Note: the PDK is modified. The flow below ran on ASAP7 with modified .lib files, in which the cells' delays, pin capacitances and power were randomly rescaled. The results are therefore not those of the original ASAP7. The other PDK files (.lef, .gds, wire RC) are unchanged.

**src/rtl/sha2_w_expander_stream.sv**
```systemverilog
// Streaming SHA-2 message-schedule expander.
// Accepts one 16-word block and emits W0..W(NUM_W-1), one word per handshake.
// WIDTH=32 gives the SHA-256 schedule (64 words) and enables the double-SHA256
// padding modes. WIDTH=64 gives the SHA-512 schedule (80 words) and ignores mode.
module sha2_w_expander_stream #(
    parameter int WIDTH = 32
) (
    input  logic                 CLK,
    input  logic                 RST,
    input  logic                 in_valid,
    output logic                 in_ready,
    input  logic [1:0]           mode,
    input  logic [16*WIDTH-1:0]  block_in,
    output logic                 out_valid,
    input  logic                 out_ready,
    output logic [WIDTH-1:0]     out_w,
    output logic [6:0]           out_idx,
    output logic                 out_last,
    output logic                 busy
);

    localparam int         NUM_W    = (WIDTH == 64) ? 80 : 64;
    localparam logic [6:0] LAST_IDX = 7'(NUM_W - 1);

    // Rotation / shift amounts of the small sigma functions for each word size.
    localparam int S0_R1 = (WIDTH == 64) ? 1  : 7;
    localparam int S0_R2 = (WIDTH == 64) ? 8  : 18;
    localparam int S0_SH = (WIDTH == 64) ? 7  : 3;
    localparam int S1_R1 = (WIDTH == 64) ? 19 : 17;
    localparam int S1_R2 = (WIDTH == 64) ? 61 : 19;
    localparam int S1_SH = (WIDTH == 64) ? 6  : 10;

    // Constant words of the double-SHA256 padding (only used when WIDTH=32).
    localparam logic [WIDTH-1:0] PAD_ONE    = WIDTH'(32'h8000_0000);
    localparam logic [WIDTH-1:0] LEN_DIGEST = WIDTH'(32'h0000_0100);
    localparam logic [WIDTH-1:0] LEN_TAIL   = WIDTH'(32'h0000_0280);

    localparam logic [0:0] S_IDLE = 1'b0;
    localparam logic [0:0] S_EMIT = 1'b1;

    logic [0:0]       state;
    logic [WIDTH-1:0] win [16];
    logic [6:0]       idx;
    logic [WIDTH-1:0] next_w;
    logic             load;
    logic             advance;

    function automatic logic [WIDTH-1:0] rotr(input logic [WIDTH-1:0] x, input int n);
        logic [2*WIDTH-1:0] d;
        d = {x, x} >> n;
        return d[WIDTH-1:0];
    endfunction

    function automatic logic [WIDTH-1:0] sig0(input logic [WIDTH-1:0] x);
        return rotr(x, S0_R1) ^ rotr(x, S0_R2) ^ (x >> S0_SH);
    endfunction

    function automatic logic [WIDTH-1:0] sig1(input logic [WIDTH-1:0] x);
        return rotr(x, S1_R1) ^ rotr(x, S1_R2) ^ (x >> S1_SH);
    endfunction

    // Word i of a freshly loaded window, with padding words substituted by mode.
    function automatic logic [WIDTH-1:0] load_word(input int i,
                                                   input logic [16*WIDTH-1:0] blk,
                                                   input logic [1:0] m);
        logic [WIDTH-1:0] w;
        w = blk[(15 - i)*WIDTH +: WIDTH];
        if (WIDTH == 32) begin
            if (m == 2'd1 && i >= 8)
                w = (i == 8) ? PAD_ONE : ((i == 15) ? LEN_DIGEST : '0);
            else if (m == 2'd2 && i >= 4)
                w = (i == 4) ? PAD_ONE : ((i == 15) ? LEN_TAIL : '0);
        end
        return w;
    endfunction

    assign out_valid = (state == S_EMIT);
    assign busy      = (state == S_EMIT);
    assign out_w     = win[0];
    assign out_idx   = idx;
    assign out_last  = (state == S_EMIT) && (idx == LAST_IDX);
    assign in_ready  = (state == S_IDLE) || (out_last && out_ready);
    assign load      = in_valid && in_ready;
    assign advance   = out_valid && out_ready;

    // Schedule recurrence producing the word that enters the top of the window.
    always_comb begin
        next_w = sig1(win[14]) + win[9] + sig0(win[1]) + win[0];
    end

    // Window, index and FSM: load wins over advance so blocks chain with no bubble.
    always_ff @(posedge CLK or negedge RST) begin
        if (!RST) begin
            state <= S_IDLE;
            idx   <= '0;
            for (int i = 0; i < 16; i++) win[i] <= '0;
        end else if (load) begin
            state <= S_EMIT;
            idx   <= '0;
            for (int i = 0; i < 16; i++) win[i] <= load_word(i, block_in, mode);
        end else if (advance) begin
            for (int i = 0; i < 15; i++) win[i] <= win[i+1];
            win[15] <= next_w;
            idx     <= idx + 7'd1;
            if (out_last) state <= S_IDLE;
        end
    end

endmodule
```
**config.mk**
```make
export PLATFORM = asap7
export DESIGN_NAME = sha2_w_expander_stream
export DESIGN_NICKNAME = d
export VERILOG_FILES = /design/src/rtl/sha2_w_expander_stream.sv
export SDC_FILE = /design/constraint.sdc
export NUM_CORES = 1
export LEC_CHECK = 0
export BC_NLDM_LIB_FILES = /design/modified/asap7sc7p5t_AO_RVT_FF_nldm_211120.lib /design/modified/asap7sc7p5t_INVBUF_RVT_FF_nldm_220122.lib /design/modified/asap7sc7p5t_OA_RVT_FF_nldm_211120.lib /design/modified/asap7sc7p5t_SIMPLE_RVT_FF_nldm_211120.lib /design/modified/asap7sc7p5t_SEQ_RVT_FF_nldm_220123.lib
export BUFFER_PORTS_ARGS = -buffer_cell BUFx2_ASAP7_75t_R
export CAP_MARGIN = 25
export CORE_ASPECT_RATIO = 0.6
export CORE_MARGIN = 1.5
export CORE_UTILIZATION = 35
export CORNER = BC
export DETAILED_ROUTE_END_ITERATION = 8
export GPL_TIMING_DRIVEN = 0
export HOLD_SLACK_MARGIN = 15.0
export SLEW_MARGIN = 20
export SYNTH_ARGS = -nofsm -noshare
export SYNTH_HDL_FRONTEND = slang
export SYNTH_SLANG_ARGS = --single-unit
export TNS_END_PERCENT = 5
```
**constraint.sdc**
```tcl
# times in ps, capacitances in fF
create_clock -name CLK -period 490 [get_ports CLK]
set_input_delay 0 -clock CLK [delete_from_list [all_inputs] [get_ports CLK]]
set_output_delay 0 -clock CLK [all_outputs]
set_load 5 [all_outputs]
```
**asap7_excerpts/config.mk**
```make
# From asap7/config.mk (excerpt)
# The design's config.mk overrides what is set with ?=.
export DONT_USE_CELLS          = *x1p*_ASAP7* *xp*_ASAP7*
export DONT_USE_CELLS          += SDF* ICG*
export IO_PLACER_H             ?= M4
export IO_PLACER_V             ?= M5
export MIN_ROUTING_LAYER       ?= M2
export MIN_CLK_ROUTING_LAYER   ?= M4
export MAX_ROUTING_LAYER       ?= M7
```
**asap7_excerpts/tech.lef**
```lef
# From asap7/lef/asap7_tech_1x_201209.lef (excerpt)
LAYER M1
  TYPE ROUTING ;
  DIRECTION VERTICAL ;
  PITCH 0.036 ;
  WIDTH 0.018 ;
END M1
LAYER M2
  TYPE ROUTING ;
  DIRECTION HORIZONTAL ;
  WIDTH 0.018 ;
  PITCH 0.045 0.036 ;
END M2
LAYER M3
  TYPE ROUTING ;
  DIRECTION VERTICAL ;
  PITCH 0.036 ;
  WIDTH 0.018 ;
END M3
LAYER M4
  TYPE ROUTING ;
  DIRECTION HORIZONTAL ;
  PITCH 0.048 ;
  WIDTH 0.024 ;
END M4
LAYER M5
  TYPE ROUTING ;
  DIRECTION VERTICAL ;
  PITCH 0.048 ;
  WIDTH 0.024 ;
END M5
LAYER M6
  TYPE ROUTING ;
  DIRECTION HORIZONTAL ;
  PITCH 0.064 ;
  WIDTH 0.032 ;
END M6
LAYER M7
  TYPE ROUTING ;
  DIRECTION VERTICAL ;
  PITCH 0.064 ;
  WIDTH 0.032 ;
  TYPE ROUTING ;
  DIRECTION VERTICAL ;
END M7
# From asap7/lef/asap7sc7p5t_28_R_1x_220121a.lef (excerpt)
SITE asap7sc7p5t
  CLASS CORE ;
  SIZE 0.054 BY 0.270 ;
END asap7sc7p5t
```
**asap7_excerpts/setRC.tcl**
```tcl
# From asap7/setRC.tcl (excerpt)
# kohm/um and fF/um, for estimates until the routed wires are extracted.
set_layer_rc -layer M2 -resistance 4.62311E-02 -capacitance 1.84542E-01
set_layer_rc -layer M3 -resistance 3.63251E-02 -capacitance 1.53955E-01
set_layer_rc -layer M4 -resistance 2.03083E-02 -capacitance 1.89434E-01
set_layer_rc -layer M5 -resistance 1.93005E-02 -capacitance 1.71593E-01
set_layer_rc -layer M6 -resistance 1.18619E-02 -capacitance 1.76146E-01
set_layer_rc -layer M7 -resistance 1.25311E-02 -capacitance 1.47030E-01
set_wire_rc -signal -resistance 3.23151E-02 -capacitance 1.73323E-01
set_wire_rc -clock -resistance 5.13971E-02 -capacitance 1.44549E-01
```
**asap7_excerpts/modified/cells.lib**
```liberty
/* modified .lib (not the original values) */
/* An excerpt, not the whole library; the values are the modified ones that the flow read. It holds,
   for a selection of cell families, the type with the most instances after synthesis of the first
   run. It also covers part of the worst setup path after layout of the first run. Some of that
   path's arcs have their delay table, with only the index points near the path's slews and loads.
   Of an arc's conditions, only those that set its delay on the path are kept. Further tables are
   examples, with their first few index points only. Units and nominal conditions, the same in each
   file, are given once. Other cells, attributes and tables are omitted. */
/* /design/modified/asap7sc7p5t_AO_RVT_FF_nldm_211120.lib (modified) */
library (asap7sc7p5t_AO_RVT_FF_nldm_211120) {
  delay_model : table_lookup;
  capacitive_load_unit (1,ff);
  leakage_power_unit : "1pW";
  time_unit : "1ps";
  voltage_unit : "1V";
  nom_voltage : 0.77;
  lu_table_template (delay_template_7x7_x1) {
    variable_1 : input_net_transition;
    variable_2 : total_output_net_capacitance;
  }
  power_lut_template (power_template_7x7_x1) {
    variable_1 : input_transition_time;
    variable_2 : total_output_net_capacitance;
  }
  cell (AO221x1_ASAP7_75t_R) {
    area : 0.1458;
    pin (Y) {
      direction : output;
      function : "(A1 * A2) + (B1 * B2) + (C)";
      max_capacitance : 46.08;
      timing () {
        related_pin : "B1";
        timing_sense : positive_unate;
        timing_type : combinational;
        when : "(A1 * !A2 * B2 * !C)";
        cell_rise (delay_template_7x7_x1) {
          index_1 ("10, 20");
          index_2 ("0.72, 1.44, 2.88");
          values ( \
            "11.8893, 13.5773, 16.4673", \
            "13.7139, 15.3969, 18.286" \
          );
        }
      }
    }
    pin (A1) {
      direction : input;
      capacitance : 0.54013;
      rise_capacitance : 0.532386;
      fall_capacitance : 0.54013;
    }
    pin (A2) {
      direction : input;
      capacitance : 0.504918;
      rise_capacitance : 0.501989;
      fall_capacitance : 0.504918;
    }
    pin (B1) {
      direction : input;
      capacitance : 0.587548;
      rise_capacitance : 0.587534;
      fall_capacitance : 0.587548;
    }
    pin (B2) {
      direction : input;
      capacitance : 0.553714;
      rise_capacitance : 0.553714;
      fall_capacitance : 0.548486;
    }
    pin (C) {
      direction : input;
      capacitance : 0.550444;
      rise_capacitance : 0.542489;
      fall_capacitance : 0.550444;
    }
  }
  cell (AO222x2_ASAP7_75t_R) {
    area : 0.17496;
    leakage_power () {
      value : 254.062;
    }
    pin (Y) {
      direction : output;
      function : "(A1 * A2) + (B1 * B2) + (C1 * C2)";
      max_capacitance : 92.16;
      internal_power () {
        related_pin : "C2";
        when : "(!A1 * !A2 * !B1 * !B2 * C1)";
        rise_power (power_template_7x7_x1) {
          index_1 ("5, 10, 20");
          index_2 ("1.44, 2.88");
          values ( \
            "0.252621, 0.261934", \
            "0.247288, 0.256437", \
            "0.241997, 0.246945" \
          );
        }
      }
    }
    pin (A1) {
      direction : input;
      capacitance : 0.630369;
      rise_capacitance : 0.622391;
      fall_capacitance : 0.630369;
    }
    pin (A2) {
      direction : input;
      capacitance : 0.595211;
      rise_capacitance : 0.595211;
      fall_capacitance : 0.595063;
    }
    pin (B1) {
      direction : input;
      capacitance : 0.626418;
      rise_capacitance : 0.619127;
      fall_capacitance : 0.626418;
    }
    pin (B2) {
      direction : input;
      capacitance : 0.578614;
      rise_capacitance : 0.578614;
      fall_capacitance : 0.577696;
    }
    pin (C1) {
      direction : input;
      capacitance : 0.671934;
      rise_capacitance : 0.671934;
      fall_capacitance : 0.671827;
    }
    pin (C2) {
      direction : input;
      capacitance : 0.627634;
      rise_capacitance : 0.627634;
      fall_capacitance : 0.620244;
    }
  }
}
/* /design/modified/asap7sc7p5t_INVBUF_RVT_FF_nldm_220122.lib (modified) */
library (asap7sc7p5t_INVBUF_RVT_FF_nldm_211120) {
  lu_table_template (delay_template_7x7_x1) {
    variable_1 : input_net_transition;
    variable_2 : total_output_net_capacitance;
  }
  cell (BUFx2_ASAP7_75t_R) {
    area : 0.0729;
    leakage_power () {
      value : 180.915;
    }
    pin (Y) {
      direction : output;
      function : "A";
      max_capacitance : 92.16;
    }
    pin (A) {
      direction : input;
      capacitance : 0.68668;
      rise_capacitance : 0.68668;
      fall_capacitance : 0.68628;
    }
  }
  cell (BUFx3_ASAP7_75t_R) {
    area : 0.08748;
    pin (Y) {
      direction : output;
      function : "A";
      max_capacitance : 92.16;
      timing () {
        related_pin : "A";
        timing_sense : positive_unate;
        timing_type : combinational;
        cell_fall (delay_template_7x7_x1) {
          index_1 ("20, 40");
          index_2 ("1.44, 2.88");
          values ( \
            "11.9802, 13.1217", \
            "15.2344, 16.4674" \
          );
        }
      }
    }
    pin (A) {
      direction : input;
      capacitance : 0.82528;
      rise_capacitance : 0.825106;
      fall_capacitance : 0.82528;
    }
  }
  cell (INVx1_ASAP7_75t_R) {
    area : 0.04374;
    leakage_power () {
      value : 52.5121;
    }
    pin (Y) {
      direction : output;
      function : "!A";
      max_capacitance : 46.08;
      timing () {
        related_pin : "A";
        timing_sense : negative_unate;
        timing_type : combinational;
        cell_fall (delay_template_7x7_x1) {
          index_1 ("20, 40");
          index_2 ("1.44, 2.88");
          values ( \
            "8.53457, 12.0615", \
            "10.934, 15.7032" \
          );
        }
      }
    }
    pin (A) {
      direction : input;
      capacitance : 0.834134;
      rise_capacitance : 0.834087;
      fall_capacitance : 0.834134;
    }
  }
}
/* /design/modified/asap7sc7p5t_OA_RVT_FF_nldm_211120.lib (modified) */
library (asap7sc7p5t_OA_RVT_FF_nldm_211120) {
  lu_table_template (delay_template_7x7_x1) {
    variable_1 : input_net_transition;
    variable_2 : total_output_net_capacitance;
  }
  cell (OA21x2_ASAP7_75t_R) {
    area : 0.10206;
    leakage_power () {
      value : 230.866;
    }
    pin (Y) {
      direction : output;
      function : "(A1 * B) + (A2 * B)";
      max_capacitance : 92.16;
      timing () {
        related_pin : "B";
        timing_sense : positive_unate;
        timing_type : combinational;
        when : "(A1 * !A2)";
        cell_rise (delay_template_7x7_x1) {
          index_1 ("5, 10, 20");
          index_2 ("1.44, 2.88, 5.76");
          values ( \
            "19.6269, 22.7135, 28.0117", \
            "20.7378, 23.8225, 29.1211", \
            "22.9072, 25.9875, 31.2904" \
          );
        }
      }
    }
    pin (A1) {
      direction : input;
      capacitance : 0.717294;
      rise_capacitance : 0.707739;
      fall_capacitance : 0.717294;
    }
    pin (A2) {
      direction : input;
      capacitance : 0.752248;
      rise_capacitance : 0.752248;
      fall_capacitance : 0.752168;
    }
    pin (B) {
      direction : input;
      capacitance : 0.738132;
      rise_capacitance : 0.738132;
      fall_capacitance : 0.729932;
    }
  }
}
/* /design/modified/asap7sc7p5t_SIMPLE_RVT_FF_nldm_211120.lib (modified) */
library (asap7sc7p5t_SIMPLE_RVT_FF_nldm_250407) {
  lu_table_template (delay_template_7x7) {
    variable_1 : input_net_transition;
    variable_2 : total_output_net_capacitance;
  }
  power_lut_template (power_template_7x7) {
    variable_1 : input_transition_time;
    variable_2 : total_output_net_capacitance;
  }
  cell (AND2x2_ASAP7_75t_R) {
    area : 0.08748;
    cell_leakage_power : 137.084;
    leakage_power () {
      value : 137.084;
    }
    pin (Y) {
      direction : output;
      function : "(A * B)";
      max_capacitance : 92.16;
      timing () {
        related_pin : "A";
        timing_sense : positive_unate;
        timing_type : combinational;
        cell_rise (delay_template_7x7) {
          index_1 ("5, 10, 20");
          index_2 ("1.44, 2.88, 5.76");
          values ( \
            "9.38227, 10.9888, 13.7601", \
            "10.0085, 11.6135, 14.3811", \
            "11.1261, 12.7396, 15.5155" \
          );
        }
      }
      internal_power () {
        related_pin : "B";
        rise_power (power_template_7x7) {
          index_1 ("5, 10, 20");
          index_2 ("1.44, 2.88");
          values ( \
            "0.392682, 0.405795", \
            "0.386745, 0.398207", \
            "0.379272, 0.386362" \
          );
        }
      }
    }
    pin (A) {
      direction : input;
      capacitance : 0.458077;
      rise_capacitance : 0.458077;
      fall_capacitance : 0.448931;
    }
    pin (B) {
      direction : input;
      capacitance : 0.467379;
      rise_capacitance : 0.466673;
      fall_capacitance : 0.467379;
    }
  }
  cell (FAx1_ASAP7_75t_R) {
    area : 0.20412;
    cell_leakage_power : 244.322;
    leakage_power () {
      value : 244.322;
    }
    pin (CON) {
      direction : output;
      function : "(!A * !B) + (!A * !CI) + (!B * !CI)";
      max_capacitance : 46.08;
    }
    pin (SN) {
      direction : output;
      function : "(A * B * !CI) + (A * !B * CI) + (!A * B * CI) + (!A * !B * !CI)";
      max_capacitance : 46.08;
      timing () {
        related_pin : "CI";
        timing_sense : non_unate;
        timing_type : combinational;
        cell_rise (delay_template_7x7) {
          index_1 ("10, 20");
          index_2 ("0.72, 1.44");
          values ( \
            "26.4149, 35.2136", \
            "29.0142, 38.009" \
          );
        }
      }
    }
    pin (A) {
      direction : input;
      capacitance : 2.47237;
      rise_capacitance : 2.47237;
      fall_capacitance : 2.47009;
    }
    pin (B) {
      direction : input;
      capacitance : 2.7128;
      rise_capacitance : 2.70884;
      fall_capacitance : 2.7128;
    }
    pin (CI) {
      direction : input;
      capacitance : 1.99806;
      rise_capacitance : 1.99534;
      fall_capacitance : 1.99806;
    }
  }
  cell (NAND2x1_ASAP7_75t_R) {
    area : 0.08748;
    cell_leakage_power : 101.502;
    leakage_power () {
      value : 101.502;
    }
    pin (Y) {
      direction : output;
      function : "(!A) + (!B)";
      max_capacitance : 46.08;
    }
    pin (A) {
      direction : input;
      capacitance : 1.29478;
      rise_capacitance : 1.29478;
      fall_capacitance : 1.25437;
    }
    pin (B) {
      direction : input;
      capacitance : 1.29666;
      rise_capacitance : 1.29473;
      fall_capacitance : 1.29666;
    }
  }
  cell (NAND3x2_ASAP7_75t_R) {
    area : 0.2916;
    pin (Y) {
      direction : output;
      function : "(!A) + (!B) + (!C)";
      max_capacitance : 92.16;
      timing () {
        related_pin : "B";
        timing_sense : negative_unate;
        timing_type : combinational;
        cell_rise (delay_template_7x7) {
          index_1 ("5, 10, 20, 40");
          index_2 ("1.44, 2.88, 5.76");
          values ( \
            "11.4612, 13.9911, 18.8513", \
            "13.3389, 15.8741, 20.7974", \
            "17.0727, 19.8991, 24.8568", \
            "22.6677, 26.279, 32.4626" \
          );
        }
      }
    }
    pin (A) {
      direction : input;
      capacitance : 3.46932;
      rise_capacitance : 3.45715;
      fall_capacitance : 3.46932;
    }
    pin (B) {
      direction : input;
      capacitance : 3.38513;
      rise_capacitance : 3.38513;
      fall_capacitance : 3.2774;
    }
    pin (C) {
      direction : input;
      capacitance : 3.14076;
      rise_capacitance : 3.14076;
      fall_capacitance : 3.02404;
    }
  }
  cell (NOR2x1_ASAP7_75t_R) {
    area : 0.08748;
    cell_leakage_power : 54.5888;
    leakage_power () {
      value : 54.5888;
    }
    pin (Y) {
      direction : output;
      function : "(!A * !B)";
      max_capacitance : 46.08;
      timing () {
        related_pin : "A";
        timing_sense : negative_unate;
        timing_type : combinational;
        cell_rise (delay_template_7x7) {
          index_1 ("5, 10, 20");
          index_2 ("0.72, 1.44");
          values ( \
            "6.86443, 8.7756", \
            "8.09743, 10.0696", \
            "9.68593, 12.0373" \
          );
        }
      }
    }
    pin (A) {
      direction : input;
      capacitance : 0.958707;
      rise_capacitance : 0.92642;
      fall_capacitance : 0.958707;
    }
    pin (B) {
      direction : input;
      capacitance : 0.971687;
      rise_capacitance : 0.971687;
      fall_capacitance : 0.969962;
    }
  }
  cell (OR3x1_ASAP7_75t_R) {
    area : 0.08748;
    cell_leakage_power : 155.806;
    leakage_power () {
      value : 155.806;
    }
    pin (Y) {
      direction : output;
      function : "(A) + (B) + (C)";
      max_capacitance : 46.08;
    }
    pin (A) {
      direction : input;
      capacitance : 0.784434;
      rise_capacitance : 0.784434;
      fall_capacitance : 0.78296;
    }
    pin (B) {
      direction : input;
      capacitance : 0.735824;
      rise_capacitance : 0.721752;
      fall_capacitance : 0.735824;
    }
    pin (C) {
      direction : input;
      capacitance : 0.775522;
      rise_capacitance : 0.759796;
      fall_capacitance : 0.775522;
    }
  }
  cell (OR4x1_ASAP7_75t_R) {
    area : 0.10206;
    pin (Y) {
      direction : output;
      function : "(A) + (B) + (C) + (D)";
      max_capacitance : 46.08;
      timing () {
        related_pin : "B";
        timing_sense : positive_unate;
        timing_type : combinational;
        cell_fall (delay_template_7x7) {
          index_1 ("20, 40, 80");
          index_2 ("0.72, 1.44, 2.88");
          values ( \
            "32.1914, 35.6334, 41.2772", \
            "36.8113, 40.3872, 46.1165", \
            "44.1064, 47.7548, 53.6273" \
          );
        }
      }
    }
    pin (A) {
      direction : input;
      capacitance : 0.788316;
      rise_capacitance : 0.788316;
      fall_capacitance : 0.786456;
    }
    pin (B) {
      direction : input;
      capacitance : 0.736374;
      rise_capacitance : 0.722573;
      fall_capacitance : 0.736374;
    }
    pin (C) {
      direction : input;
      capacitance : 0.734801;
      rise_capacitance : 0.719599;
      fall_capacitance : 0.734801;
    }
    pin (D) {
      direction : input;
      capacitance : 0.756532;
      rise_capacitance : 0.740004;
      fall_capacitance : 0.756532;
    }
  }
  cell (TIEHIx1_ASAP7_75t_R) {
    area : 0.04374;
    cell_leakage_power : 0.890791;
    leakage_power () {
      value : 0.890791;
    }
    pin (H) {
      direction : output;
      function : "1";
    }
  }
  cell (XNOR2x2_ASAP7_75t_R) {
    area : 0.16038;
    cell_leakage_power : 225.373;
    leakage_power () {
      value : 225.373;
    }
    pin (Y) {
      direction : output;
      function : "(A * B) + (!A * !B)";
      max_capacitance : 92.16;
    }
    pin (A) {
      direction : input;
      capacitance : 1.10388;
      rise_capacitance : 1.09735;
      fall_capacitance : 1.10388;
    }
    pin (B) {
      direction : input;
      capacitance : 1.03463;
      rise_capacitance : 1.03463;
      fall_capacitance : 0.936581;
    }
  }
  cell (XOR2x1_ASAP7_75t_R) {
    area : 0.17496;
    pin (Y) {
      direction : output;
      function : "(A * !B) + (!A * B)";
      max_capacitance : 46.08;
      timing () {
        related_pin : "A";
        timing_sense : positive_unate;
        timing_type : combinational;
        when : "!B";
        cell_rise (delay_template_7x7) {
          index_1 ("10, 20");
          index_2 ("0.72, 1.44");
          values ( \
            "16.9093, 19.3487", \
            "19.7582, 22.1962" \
          );
        }
      }
    }
    pin (A) {
      direction : input;
      capacitance : 1.73446;
      rise_capacitance : 1.73446;
      fall_capacitance : 1.72145;
    }
    pin (B) {
      direction : input;
      capacitance : 1.73086;
      rise_capacitance : 1.73086;
      fall_capacitance : 1.66823;
    }
  }
}
/* /design/modified/asap7sc7p5t_SEQ_RVT_FF_nldm_220123.lib (modified) */
library (asap7sc7p5t_SEQ_RVT_FF_nldm_220123) {
  lu_table_template (delay_template_7x7) {
    variable_1 : input_net_transition;
    variable_2 : total_output_net_capacitance;
  }
  power_lut_template (passive_power_template_7x1) {
    variable_1 : input_transition_time;
  }
  cell (DFFASRHQNx1_ASAP7_75t_R) {
    area : 0.37908;
    leakage_power () {
      value : 314.607;
    }
    pin (QN) {
      direction : output;
      function : "IQN";
      max_capacitance : 46.08;
      timing () {
        related_pin : "CLK";
        timing_sense : non_unate;
        timing_type : rising_edge;
        cell_rise (delay_template_7x7) {
          index_1 ("10, 20");
          index_2 ("5.76, 11.52");
          values ( \
            "52.3336, 67.3486", \
            "54.8003, 69.8096" \
          );
        }
      }
    }
    pin (CLK) {
      direction : input;
      capacitance : 0.49812;
      rise_capacitance : 0.49812;
      fall_capacitance : 0.497928;
      internal_power () {
        when : "(!D * !RESETN * !SETN * !QN)";
        rise_power (passive_power_template_7x1) {
          index_1 ("5, 10, 20");
          values ( \
            "0.291015, 0.286804, 0.282726" \
          );
        }
      }
    }
    pin (D) {
      direction : input;
      capacitance : 0.617195;
      rise_capacitance : 0.617195;
      fall_capacitance : 0.614306;
    }
    pin (RESETN) {
      direction : input;
      capacitance : 0.79488;
      rise_capacitance : 0.79488;
      fall_capacitance : 0.7923;
    }
    pin (SETN) {
      direction : input;
      capacitance : 1.15282;
      rise_capacitance : 1.15049;
      fall_capacitance : 1.15282;
    }
    ff (IQN,IQNN) {
      clear : "!SETN";
      clocked_on : "CLK";
      next_state : "!D";
      preset : "!RESETN";
    }
  }
}
```
# results with the modified .lib
### Yosys cells after proc, flatten, opt, wreduce, memory -nomap -nowiden

Index checks and enable logic that the tools add are counted.

* bits of input ports: 518
* bits in registers: 520

* mux-type cells: 27
* bitwise logic cells: 5
* eq/ne operators: 3
* add/sub/neg operators: 4
* reduce and logical (&&, ||, !) cells: 8

Operators with widths (number)
* 512-bit two-way mux: 2
* 32-bit two-way mux: 20
* 32-bit adder: 3
* 32-bit bitwise XOR: 2
* 32-bit by 22-bit bitwise XOR with 32-bit output: 1
* 32-bit by 29-bit bitwise XOR with 32-bit output: 1
* 7-bit two-way mux: 2
* 7-bit by 1-bit adder with 7-bit output, second input constant: 1
* 7-bit by 6-bit equality test with 1-bit output, second input constant: 1
* 1-bit logical AND: 4
* 2-bit nonzero test: 2
* 1-bit two-way mux: 3
* 2-bit by 1-bit equality test with 1-bit output, second input constant: 1
* 2-bit equality test, second input constant: 1
* 2-bit AND reduction: 1
* 1-bit logical OR: 1
* 1-bit inverter: 1

### Logic depth before layout (Yosys ltp)

Gate-level depths: netlist of the first run.

* word-level depth: 7
* mapped depth: 17

### Worst setup path after synthesis of the first run

OpenSTA, ideal clock, no wires.

* path type: reg2reg
* from: register win[61] (netlist name)
* to: register win[14] (netlist name)
* cell stages (with the launch flop): 15
* setup time: 13.4 ps
* arrival time: 460.2 ps
* period minus slack after synthesis: 473.7 ps
* path slack: 16.3 ps
* path buffers: 0
* data required time: 476.6 ps
* cells stage by stage: DFFASRHQNx1 > XNOR2x2 > XNOR2x2 > FAx1 > INVx1 > FAx1 > XNOR2x1 > OR4x2 > OR4x1 > AO221x2 > NAND3x2 > OR2x6 > XOR2x1 > AO221x1 > OA21x2

* longest elaborated chain between the ends: 7

Ends and longest elaborated chain
* start, declared: RTL line 42 `logic [WIDTH-1:0] win [16];`
* 32-bit bitwise XOR: RTL line 59 `return rotr(x, S1_R1) ^ rotr(x, S1_R2) ^ (x >> S1_SH);`
* 32-bit by 22-bit bitwise XOR with 32-bit output: RTL line 59
* 32-bit adder (3 in a row): RTL line 88 `next_w = sig1(win[14]) + win[9] + sig0(win[1]) + win[0];`
* 512-bit two-way mux: RTL line 101 `end else if (advance) begin`
* 512-bit two-way mux: RTL line 97 `end else if (load) begin`

Every way passes these cells. The select of a mux whose other input is x is not followed.
A chain may end at the register's enable or synchronous reset.

### Final worst setup path of the first run

* from: register win[58] (netlist name)
* to: register win[14] (netlist name)

Same word-level chain as after synthesis.

### The excerpt's cells in the synthesized netlist of the first run

Instances and area
* INVx1: number 575, area of all instances 25.150 um^2
* DFFASRHQNx1: number 520, area of all instances 197.122 um^2
* AND2x2: number 353, area of all instances 30.880 um^2
* AO222x2: number 348, area of all instances 60.886 um^2
* BUFx2: number 259, area of all instances 18.881 um^2
* XNOR2x2: number 128, area of all instances 20.529 um^2
* FAx1: number 62, area of all instances 12.655 um^2
* NOR2x1: number 53, area of all instances 4.636 um^2
* AO221x1: number 32, area of all instances 4.666 um^2
* NAND2x1: number 30, area of all instances 2.624 um^2
* OA21x2: number 29, area of all instances 2.960 um^2
* OR3x1: number 11, area of all instances 0.962 um^2
* OR4x1: number 7, area of all instances 0.714 um^2
* XOR2x1: number 3, area of all instances 0.525 um^2
* BUFx3: number 2, area of all instances 0.175 um^2
* NAND3x2: number 1, area of all instances 0.292 um^2
* TIEHIx1: number 1, area of all instances 0.044 um^2
* other types (24): number 474, area of all instances 53.159 um^2
* total: number 2888, area of all instances 436.861 um^2

### Slew, load and delay along the final worst setup path of the first run

With extracted wires. A load is pins plus wire; the timer also models wire resistance, so a delay can differ from the table's value at that load.

* path type: reg2reg
* clock arrival at the launching flip-flop: 52.1 ps

Arc by arc
* DFFASRHQNx1: arc CLK->QN, edges rise->rise, wire delay to the input 0.0 ps, slew at the input 14.9 ps, fanout 4, load capacitance 6.64 fF, cell delay 55.0 ps, output arrival 107.2 ps
* XNOR2x2: arc B->Y, edges rise->rise, wire delay to the input 1.8 ps, slew at the input 46.6 ps, fanout 1, load capacitance 1.09 fF, cell delay 33.4 ps, output arrival 142.3 ps
* XNOR2x2: arc B->Y, edges rise->fall, wire delay to the input 0.1 ps, slew at the input 10.2 ps, fanout 1, load capacitance 3.89 fF, cell delay 34.7 ps, output arrival 177.0 ps
* FAx1: arc CI->SN, edges fall->rise, wire delay to the input 1.4 ps, slew at the input 19.4 ps, fanout 1, load capacitance 0.91 fF, cell delay 31.2 ps, output arrival 209.6 ps
* INVx1: arc A->Y, edges rise->fall, wire delay to the input 0.0 ps, slew at the input 31.8 ps, fanout 1, load capacitance 2.04 fF, cell delay 11.7 ps, output arrival 221.3 ps
* FAx1: arc CI->CON, edges fall->rise, wire delay to the input 0.1 ps, slew at the input 15.0 ps, fanout 4, load capacitance 3.97 fF, cell delay 33.1 ps, output arrival 254.6 ps
* FAx1: arc CON->SN, edges rise->fall, wire delay to the input 0.0 ps, slew at the input 59.5 ps, fanout 1, load capacitance 0.95 fF, cell delay 16.7 ps, output arrival 271.3 ps
* BUFx3: arc A->Y, edges fall->fall, wire delay to the input 0.1 ps, slew at the input 23.0 ps, fanout 2, load capacitance 2.87 fF, cell delay 13.5 ps, output arrival 284.9 ps
* XNOR2x1: arc B->Y, edges fall->fall, wire delay to the input 0.3 ps, slew at the input 6.3 ps, fanout 4, load capacitance 4.56 fF, cell delay 25.2 ps, output arrival 310.4 ps
* OR4x2: arc D->Y, edges fall->fall, wire delay to the input 0.5 ps, slew at the input 36.1 ps, fanout 7, load capacitance 6.40 fF, cell delay 54.1 ps, output arrival 365.1 ps
* OR4x1: arc B->Y, edges fall->fall, wire delay to the input 0.8 ps, slew at the input 31.5 ps, fanout 1, load capacitance 0.68 fF, cell delay 34.6 ps, output arrival 400.6 ps
* AO221x2: arc B2->Y, edges fall->fall, wire delay to the input 0.1 ps, slew at the input 11.9 ps, fanout 1, load capacitance 3.73 fF, cell delay 19.4 ps, output arrival 420.0 ps
* NAND3x2: arc B->Y, edges fall->rise, wire delay to the input 0.6 ps, slew at the input 11.3 ps, fanout 3, load capacitance 4.96 fF, cell delay 19.4 ps, output arrival 440.0 ps
* OR2x6: arc A->Y, edges rise->rise, wire delay to the input 1.8 ps, slew at the input 32.9 ps, fanout 3, load capacitance 3.92 fF, cell delay 27.3 ps, output arrival 469.2 ps
* XOR2x1: arc A->Y, edges rise->rise, wire delay to the input 0.2 ps, slew at the input 11.0 ps, fanout 1, load capacitance 0.86 fF, cell delay 17.6 ps, output arrival 487.0 ps
* AO221x1: arc B1->Y, edges rise->rise, wire delay to the input 0.1 ps, slew at the input 14.2 ps, fanout 1, load capacitance 0.80 fF, cell delay 12.8 ps, output arrival 500.0 ps
* OA21x2: arc B->Y, edges rise->rise, wire delay to the input 0.1 ps, slew at the input 6.6 ps, fanout 1, load capacitance 0.68 fF, cell delay 18.3 ps, output arrival 518.4 ps

* arrival time: 518.4 ps
* data required time: 527.2 ps
* path slack: 8.8 ps

# results with the modified .lib
==> results of run 1 <==
stage by stage:
| stage | cell area, um^2 | instances | setup WS (ps) | TNS (ps) | total power [uW] |
|---|---|---|---|---|---|
| 5_1_grt | 664.5 | 6176 | -1.252 | -1.252 | 13080 |
| 4_1_cts | 587.6 | 5137 | 10.23 | 0 | 11900 |
| 2_1_floorplan | 459.6 | 3407 | 16.33 | 0 | 8943 |
| 3_3_place_gp | 507.7 | 4218 | -74.67 | -11305 | 10160 |
| 6_report | 664.5 | 6176 | 8.761 | 0 | 12750 |
| 3_5_place_dp | 509.6 | 4222 | -28.07 | -130.9 | 10170 |
worst max-delay path, stage by stage (launching register included):
cell	delay (ps)
DFFASRHQNx1	55
XNOR2x2	33
XNOR2x2	35
FAx1	31
INVx1	12
FAx1	50
BUFx3	14
XNOR2x1	25
OR4x2	54
OR4x1	35
AO221x2	19
NAND3x2	19
OR2x6	27
XOR2x1	18
AO221x1	13
OA21x2	18
state kept, by name, indices dropped and copies added (netlist names):
| name | flops |
|---|---|
| out_idx | 7 |
| out_w | 32 |
| busy | 1 |
| win | 480 |
cells in the mapped netlist (all sizes together), types with 11 or more instances:
library cell / number
INV: 575
DFFASRHQN: 520
AND2: 353
AO222: 348
BUF: 261
AO21: 174
XNOR2: 132
AO32: 129
FA: 62
NOR2: 53
XOR2: 43
AO221: 33
NAND2: 30
OA21: 29
MAJ: 26
AND3: 24
AOI21: 14
OR3: 11
logic make-up (layout without fill, tap and decap cells):
family,Yosys count,count (layout)
AOI/OAI and AO/OA,765,765
xor gates and xnor gates,175,175
adders and majority gates,88,88
buffers and inverters,836,3354
DFF,520,520
other,1,520
and+or+nand+nor,503,503
layer usage:
layer / routed length, um / GRT usage, %
M2: 6006 / 31.76
M3: 8351 / 24.06
M4: 3044 / 5.764
M5: 1032 / 5.354
M6: 6 / 0
M7: 0 / 0
power by group:
group	internal [uW]	switching, uW	total (uW)
combinational	4530	4790	9320
clock	623	647	1270
sequential	1790	374	2160
total	6940	5810	12800
final cells by class:
class,count,area share [%]
well taps,251,1.102
plain buffers,261,2.868
flip-flops and latches,520,29.67
tie cells,520,3.423
clock inverters,13,0.3379
repair buffers,2474,27.61
clock buffers,31,1.791
inverters,575,3.785
multi-input cells,1531,29.42
worst paths after layout:
kind / startpoint / to / slack (ps) / depth (start not counted)
max reg2reg: win[58]$_DFFE_PN0P_ / win[14]$_DFFE_PN0P_ / 9 / 15
max in group asynchronous: RST / out_w[8]$_DFFE_PN0P_ / 166 / 14
max: win[58]$_DFFE_PN0P_ / win[14]$_DFFE_PN0P_ / 9 / 15
min reg2reg: out_idx[5]$_DFFE_PN0P_ / out_idx[5]$_DFFE_PN0P_ / 37 / 1
min in group asynchronous: RST / win[276]$_DFFE_PN0P_ / 20 / 10
min: block_in[146] / win[146]$_DFFE_PN0P_ / -29 / 5
repair_timing:
| action | in CTS | in global routing |
|---|---|---|
| hold buffers | 858 | 1034 |
| endpoints found under the setup margin | 9 | 4 |
| endpoints found under the hold margin | 913 | 517 |
| setup buffers | 13 | 2 |
| pin swaps | 6 | 7 |
==> flow_summary_export.csv, run 1 <==
group,metric,value,unit
logic_synthesis,yosys_warnings,1,
die,start_util,35.50,%
clocking,clock_path_buffers,3,
route,wirelength,18440,um
grt,grt_first_pass_wirelength,23630,um
logic_synthesis,syn-cell-area,436.9,um^2
min_path,hp-class,"input port to register",
route,drtPass1Iterations,6,
setup_path,crit_type,"register to register",
logic_synthesis,ys_types,41,
cells_and_area,regArea,197.1,um^2
clocking,clockRootBuffer,"BUFx16f",
grt,gr-total-overflow,0,
status,violations,"hold timing",
power,power_density,19190,mW/mm^2
cells_and_area,final_cell_mix,"2710 x BUFx2, 575 x INVx1, 520 x DFFASRHQNx1, 520 x TIEHIx1, 353 x AND2x2",
die,die_x,48.61,um
logic_synthesis,yosys.area.top_type,"DFFASRHQNx1",
timing,finalHoldViolCount,451,
placed_design,place_congestion,0.6211,
logic_synthesis,synth_compound_area_share,24.36,%
setup_path,end_kind,"register",
logic_synthesis,synthTopCellsByArea,"DFFASRHQNx1 45%, AO222x2 14%, AND2x2 7.1%",
logic_synthesis,synth_seq_cells,520,
timing,max_freq,2078,MHz
setup_path,crit_arrival,518,ps
route,detail-route-antenna-nets,0,
timing,finalClockSkew,11.06,ps
route,routed_via_density,7.356,
die,fp.coreArea,0.001231,mm^2
cells_and_area,area_growth,52.10,%
clocking,cts_sinks,520,
cells_and_area,multi_input_area,195.5,um^2
logic_synthesis,synth-adder-area-share,3.678,%
timing,rsz0062_at_grt,"true",
run,cap_violations,0,
route,drtIter0Drc,1428,
timing,hold-worst-slack,-28.54,ps
die,die-height,30.37,um
setup_path,worst_setup_path_start_kind,"register",
logic_synthesis,synth-xor-area-share,6.448,%
die,io_pins,561,
timing,slew-limit-headroom,3.964,%
clocking,clock_latency,57,ps
cells_and_area,drive_above_1_share,63.04,%
timing,worst_slew_pin_slew,307.3,ps
clocking,clkTransAtPathRegs,19,ps
timing,fin_crit_sh,98.21,%
placed_design,dp_hpwl,13920,um
die,num_rows,100,
placed_design,io_buffers,560,
clocking,cts_tree,"done",
status,outcome,"complete, but fails checks",
cells_and_area,final_common_cell,"BUFx2",
logic_synthesis,ys_seq_area_share,45.12,%
route,post_drt_wl_per_cell,2.986,um
cells_and_area,fin_nets,6487,
cells_and_area,num-fill-cells,6181,
power,vdd_ir_drop_max,16270,uV
grt,grt_pass1_vias,34670,
logic_synthesis,synth_cells,2888,
logic_synthesis,synth_comb_area_leader,"compound AO/OA/AOI/OAI gates",
logic_synthesis,synth-main-ff-cell,"DFFASRHQNx1",
setup_path,required,527,ps
logic_synthesis,async_flop_share,100.0,%
cells_and_area,final_util,54.00,%
timing,setup_violations,0,
setup_path,path_max_fanout,7,
grt,track_usage,13.46,%
logic_synthesis,synth_simple_gate_area_share,10.26,%
logic_synthesis,synth_top_area_share,45.12,%
logic_synthesis,avgSynthCellArea,0.1513,um^2
timing,slew_violations,0,
route,dr_total_vias,45429,
power,total_leakage_power,0.6542,uW
cells_and_area,diodes,0,
clocking,htree_levels,1,
route,drc,0,
die,die_area,0.001476,mm^2
clocking,numCtsBuffers,24,
timing,min_period,481.2,ps
grt,grt_max_degree,125,
Note: power is estimated with default switching activity, not from simulation.
==> run 2: changes to the inputs <==
- HOLD_SLACK_MARGIN: 15.0 -> 10.0
# results with the modified .lib
==> run 2 against run 1 <==
  * The flow still finishes with violations (hold timing)
  * Setup slack worse by 0.44 ps
  * Highest routed layer unchanged
  * Largest power group unchanged
  * Critical path depth unchanged
  * Flip-flop and latch count unchanged
==> flow_summary_export.csv, run 2 (synthesized netlist as in run 1, its figures left out) <==
group,metric,value,unit
timing,setup_violations,0,
cells_and_area,final_cell_mix,"2710 x BUFx2, 575 x INVx1, 520 x DFFASRHQNx1, 520 x TIEHIx1, 353 x AND2x2",
cells_and_area,drive_above_1_share,63.04,%
cells_and_area,area_growth,52.23,%
setup_path,cp_slowest_stage_delay,55,ps
min_path,hold_end,"win[149]$_DFFE_PN0P_",
timing,finalClockSkew,11.52,ps
timing,slew-limit-headroom,13.35,%
cells_and_area,regMostFlops,"win",
setup_path,reg2reg_from,"win[58]$_DFFE_PN0P_",
die,start_util,35.50,%
setup_path,ff2ff_setup_slack,8,ps
die,die-height,30.37,um
setup_path,crit_chain,"XNOR2x2, XNOR2x2, FAx1, INVx1, FAx1, BUFx3, XNOR2x1, OR4x2, OR4x1, AO221x2, NAND3x2, OR2x6, XOR2x1, AO221x1, OA21x2",
power,power_density,19160,mW/mm^2
cells_and_area,diodes,0,
route,drc,0,
cells_and_area,final_common_cell,"BUFx2",
cells_and_area,fin_nets,6488,
route,routed_via_density,7.359,
placed_design,place_congestion,0.6211,
grt,grt_first_pass_wirelength,23630,um
min_path,min_path_cells,5,
min_path,hp-class,"input port to register",
clocking,cts_tree,"done",
timing,finalHoldViolCount,444,
die,fp.coreArea,0.001231,mm^2
cells_and_area,design_area,665.0,um^2
min_path,holdCritStartpoint,"block_in[149]",
clocking,clock_path_buffers,3,
setup_path,r2r-end,"win[14]$_DFFE_PN0P_",
run,cap_violations,0,
setup_path,crit_type,"register to register",
timing,max_freq,2076,MHz
clocking,clkTransAtPathRegs,24,ps
clocking,cts_sinks,520,
setup_path,crit_arrival,519,ps
die,num_rows,100,
status,violations,"hold timing",
route,detail-route-antenna-nets,0,
route,wirelength,18440,um
route,dr_total_vias,45456,
die,die_area,0.001476,mm^2
setup_path,r2r_cells,15,
grt,grt_pass1_vias,34666,
cells_and_area,largest_reg_flops,480,
setup_path,end_kind,"register",
setup_path,worst_setup_path_start_kind,"register",
clocking,htree_levels,1,
route,drt-m2-wl,6002,um
timing,worst_slew_pin_slew,277.3,ps
timing,slew_violations,0,
placed_design,dp_hpwl,13920,um
timing,fin_crit_sh,98.30,%
timing,hold-worst-slack,-30.58,ps
setup_path,path_max_fanout,7,
placed_design,io_buffers,560,
power,vdd_ir_drop_max,16250,uV
grt,gr-total-overflow,0,
setup_path,path_delay_family,"simple AND/OR/NAND/NOR gates",
setup_path,crit_buf_inv,2,
power,total_leakage_power,0.6553,uW
route,wl_m3,8330,um
route,drtPass1Iterations,5,
grt,grt_max_degree,125,
clocking,numCtsBuffers,24,
timing,min_period,481.7,ps
die,die_x,48.61,um
route,post_drt_wl_per_cell,2.985,um
route,dr_wl_m4,3051,um
die,io_pins,561,
route,drtIter0Drc,1388,
clocking,clock_latency,58,ps
cells_and_area,final_util,54.04,%
setup_path,cp_slowest_cell,"DFFASRHQNx1",
timing,rsz0062_at_grt,"true",
placed_design,place_area,509.6,um^2
grt,track_usage,13.46,%
clocking,clockRootBuffer,"BUFx16f",
status,outcome,"complete, but fails checks",
setup_path,required,527,ps
placed_design,placed_cells,4222,
cells_and_area,fin_cells,6177,
run 2: cell count changes in the layout (fill, tap and decap cells not counted), sizes merged:
cell | before | now
BUF | 2766 | 2767
run 2: per-layer routing:
metal	share of wire, %	up-vias	track usage, %
M1	-	15501	-
M2	33	24792	31.74
M3	45	4503	24.06
M4	17	650	5.779
M5	5.7	10	5.354
M6	0.049	0	0
M7	0	-	0
run 2: repair_timing:
item | CTS | global route
pin swaps | 6 | 7
hold endpoints to repair | 909 | 514
setup buffers | 13 | 2
setup endpoints to repair | 9 | 4
hold buffers | 858 | 1033
run 2: cell type report:
cell class | count | area (um^2)
Inverter | 575 | 25.15
Buffer | 261 | 19.06
Multi-Input combinational cell | 1531 | 195.5
Sequential cell | 520 | 197.1
Clock buffer | 31 | 11.90
Tap cell | 251 | 7.319
Tie cell | 520 | 22.74
Fill cell | 6204 | 565.5
Timing Repair Buffer | 2475 | 184.0
Clock inverter | 13 | 2.245
run 2: worst register-to-register path, delay by kind of cell, from the launching register on:
kind	cells	stage delay, ps
buffers and inverters	2	25
DFF	1	55
and+or+nand+nor	4	139
xor gates and xnor gates	4	113
adders and majority gates	2	83
AOI/OAI and AO/OA	3	51
run 2: stage by stage:
stage	worst slack (ps)	TNS, ps	total power (uW)	hold WS [ps]
floorplan	16.33	0	8943	-15.38
global placement	-74.67	-11305	10160	9.258
detailed placement	-28.07	-130.9	10170	4.503
CTS	10.23	0	11900	-50.21
global route	-1.252	-1.252	13070	-32.78
finish	8.321	0	12740	-30.58
run 2: power by group:
part,leakage [uW],internal (uW),switching (uW)
Combinational,0.534,4530,4780
Clock,0.0271,623,646
Sequential,0.0938,1790,373
Total,0.655,6940,5800
run 2: worst max path at each step:
stage	depth (start not counted)	end	slack (ps)	start
floorplan	14	win[14]$_DFFE_PN0P_	16	win[61]$_DFFE_PN0P_
global placement	1	out_w[6]$_DFFE_PN0P_	-75	RST
detailed placement	14	win[14]$_DFFE_PN0P_	-28	win[59]$_DFFE_PN0P_
CTS	15	win[29]$_DFFE_PN0P_	10	win[53]$_DFFE_PN0P_
global route	15	win[14]$_DFFE_PN0P_	-1	win[60]$_DFFE_PN0P_
finish	15	win[14]$_DFFE_PN0P_	8	win[58]$_DFFE_PN0P_
==> run 3: changes to the inputs <==
- ABC_AREA: unset -> 1
# results with the modified .lib
==> run 3 against run 2 <==
  * The run still ends with hold timing unresolved
  * Via count down 0.33%
  * Utilization decreased by 1.4 points
  * Clock skew decreased by 3.9 ps
  * Flip-flop and latch count unchanged
  * First-iteration DRC count fell by 42%
  * Sequential share of layout area is 1.9 points lower
  * Routed wire length increased by 1.6%
  * Non-clock buffer count increased by 74
  * Setup slack better by 14 ps
==> flow_summary_export.csv, run 3 <==
group,metric,value,unit
status,outcome,"complete, but fails checks",
status,violations,"hold timing",
clocking,numCtsBuffers,24,
placed_design,place_congestion,0.6213,
route,routed_via_density,6.820,
run,cap_violations,0,
cells_and_area,final_cell_mix,"2725 x BUFx2, 809 x INVx1, 520 x DFFASRHQNx1, 520 x TIEHIx1, 391 x AOI221x1",
timing,hold-worst-slack,-31.83,ps
logic_synthesis,synthTopCellsByCount,"809 x INVx1, 520 x DFFASRHQNx1, 391 x AOI221x1",
grt,track_usage,13.08,%
clocking,clkTransAtPathRegs,15,ps
cells_and_area,final_util,52.68,%
clocking,clock_path_buffers,3,
cells_and_area,final_common_cell,"BUFx2",
placed_design,pre_cts_slack,31.19,ps
setup_path,critPathLaunch,"win[51]$_DFFE_PN0P_",
cells_and_area,regArea,197.1,um^2
setup_path,reg2reg_from,"win[51]$_DFFE_PN0P_",
setup_path,path_delay_family,"adder cells",
logic_synthesis,synthTopCellsByArea,"DFFASRHQNx1 42%, AOI221x1 17%, INVx1 7.5%",
grt,gr-total-overflow,0,
timing,tns,0,ps
route,detail-route-antenna-nets,0,
logic_synthesis,async_flop_share,100.0,%
logic_synthesis,syn-cell-area,474.5,um^2
logic_synthesis,synth_seq_cells,520,
grt,grt_first_pass_wirelength,24390,um
timing,setup_violations,0,
min_path,holdCritStartpoint,"block_in[457]",
die,die_area,0.001593,mm^2
setup_path,end_kind,"register",
setup_path,cp_slowest_cell,"FAx1",
clocking,cts_resized,0,
route,post_drt_wl_per_cell,2.819,um
setup_path,cp_slowest_stage_delay,83,ps
setup_path,crit_chain,"XOR2x2, XOR2x2, FAx1, INVx1, FAx1, FAx1, NOR3x1, INVx1, AOI21x1, AO21x1, AO21x1, AO21x2, AOI21x1, XOR2x2, AOI21x1, AOI21x1",
setup_path,crit_end,"win[19]$_DFFE_PN0P_",
cells_and_area,num-fill-cells,7004,
clocking,clockRootBuffer,"BUFx16f",
grt,grt_max_degree,108,
timing,min_period,467.9,ps
timing,fin_crit_sh,95.49,%
logic_synthesis,yosys.area.top_type,"DFFASRHQNx1",
timing,finalClockSkew,7.659,ps
timing,max_freq,2137,MHz
placed_design,dp_hpwl,14440,um
die,die_x,50.53,um
route,drtPass1Iterations,4,
route,drtIter0Drc,810,
die,die-height,31.52,um
min_path,hp-class,"input port to register",
setup_path,r2r_cells,16,
cells_and_area,design_area,709.7,um^2
timing,slew-limit-headroom,4.977,%
setup_path,worst_setup_path_start_kind,"register",
clocking,cts_tree,"done",
setup_path,crit_arrival,505,ps
logic_synthesis,avgSynthCellArea,0.1476,um^2
die,start_util,35.22,%
cells_and_area,regMostFlops,"win",
timing,fin_ws,22.12,ps
setup_path,r2r-end,"win[19]$_DFFE_PN0P_",
logic_synthesis,yosysMostFrequentCell,"INVx1",
die,io_pins,561,
route,dr_total_vias,45304,
timing,rsz0062_at_grt,"false",
grt,grt_pass1_vias,35440,
clocking,clock_latency,55,ps
clocking,htree_levels,1,
placed_design,place_area,547.9,um^2
cells_and_area,multi_input_area,216.5,um^2
setup_path,required,527,ps
logic_synthesis,synth-main-ff-cell,"DFFASRHQNx1",
logic_synthesis,yosys_warnings,1,
cells_and_area,fin_nets,6942,
logic_synthesis,ys_types,40,
setup_path,ff2ff_setup_slack,22,ps
timing,slew_violations,0,
placed_design,io_buffers,560,
timing,worst_slew_pin_slew,304.1,ps
setup_path,worstSetupPathDepth,16,
timing,finalHoldViolCount,446,
cells_and_area,area_growth,49.56,%
logic_synthesis,ys_seq_area_share,41.54,%
route,wirelength,18730,um
clocking,cts_sinks,520,
cells_and_area,drive_above_1_share,52.35,%
cells_and_area,largest_reg_flops,480,
logic_synthesis,synth_top_area_share,41.54,%
cells_and_area,diodes,0,
setup_path,cpMostUsedCell,"AOI21x1",
logic_synthesis,synth_cells,3215,
setup_path,crit_type,"register to register",
route,drc,0,
setup_path,path_max_fanout,5,
setup_path,crit_buf_inv,2,
die,num_rows,105,
die,fp.coreArea,0.001347,mm^2
-- run 3: cell count changes in the layout (fill, tap and decap cells not counted), moves of 121 or more --
| cell | change |
|---|---|
| AOI221x1 | +388 |
| AO222x2 | -348 |
| NOR2x1 | +327 |
| AND2x2 | -247 |
| INVx1 | +234 |
| XNOR2x2 | -121 |
-- run 3: repair_timing --
item / in CTS / in global routing
setup buffers: 0 / 0
hold buffers: 924 / 1111
endpoints found under the setup margin: 0 / 0
endpoints found under the hold margin: 736 / 514
-- run 3: cells by family (layout without fill, tap and decap cells) --
kind of cell / count (synthesis) / after routing / share of synthesized area (%)
adder cells (fa/ha/maj): 63 / 63 / 2.695
AND/OR/NAND/NOR: 614 / 614 / 12.28
flip-flops: 520 / 520 / 41.54
AO/OA/AOI/OAI: 782 / 782 / 25.99
other: 1 / 520 / 0.009218
buffers and inverters: 1097 / 3743 / 12.82
XOR/XNOR: 138 / 138 / 4.668
-- run 3: worst min-delay path by stage --
stage	cells after the start	slack, ps	end
2_1_floorplan	0	-15	busy$_DFFE_PN0P_
3_3_place_gp	3	7	out_w[11]$_DFFE_PN0P_
3_5_place_dp	1	5	win[430]$_DFFE_PN0P_
4_1_cts	3	-55	win[35]$_DFFE_PN0P_
5_1_grt	4	-36	out_w[1]$_DFFE_PN0P_
6_report	4	-32	win[457]$_DFFE_PN0P_
-- run 3: layout make-up --
cell class / instances / area share, %
Tap cell: 263 / 1.081
Buffer: 208 / 2.919
Sequential cell: 520 / 27.78
Tie cell: 520 / 3.205
Clock buffer: 27 / 1.500
Timing Repair Buffer: 2602 / 27.07
Multi-Input combinational cell: 1597 / 30.51
Inverter: 889 / 5.650
Clock inverter: 17 / 0.2897
-- run 3: routing by layer --
metal  GRT usage (%)  up-vias  routed length (um)
M7                 0        -                   0
M6                 0        0                   9
M5             4.060        8                 876
M4             5.622      547                2661
M3             24.00     3628                8507
M2             30.95    25186                6673
M1                 -    15935                   -
-- run 3: stage by stage --
| step | cells | hold slack [ps] |
|---|---|---|
| after global placement | 4557 | 7.247 |
| after global routing | 6643 | -35.85 |
| after CTS | 5530 | -55.37 |
| final | 6643 | -31.83 |
| after floorplan | 3734 | -15.38 |
| after detailed placement | 4562 | 5.225 |
-- run 3: worst register-to-register path, stage delays in order (launching register included) --
cell and delay [ps]:
DFFASRHQNx1 54, XOR2x2 40, XOR2x2 33, FAx1 33, INVx1 14, FAx1 83, FAx1 53, NOR3x1 23
INVx1 12, AOI21x1 8, AO21x1 13, AO21x1 17, AO21x2 20, AOI21x1 8, XOR2x2 29, AOI21x1 6
AOI21x1 6
Power of run 3 is not shown: default switching activity piles up to over one toggle a cycle in this logic, so the estimate is an artifact.
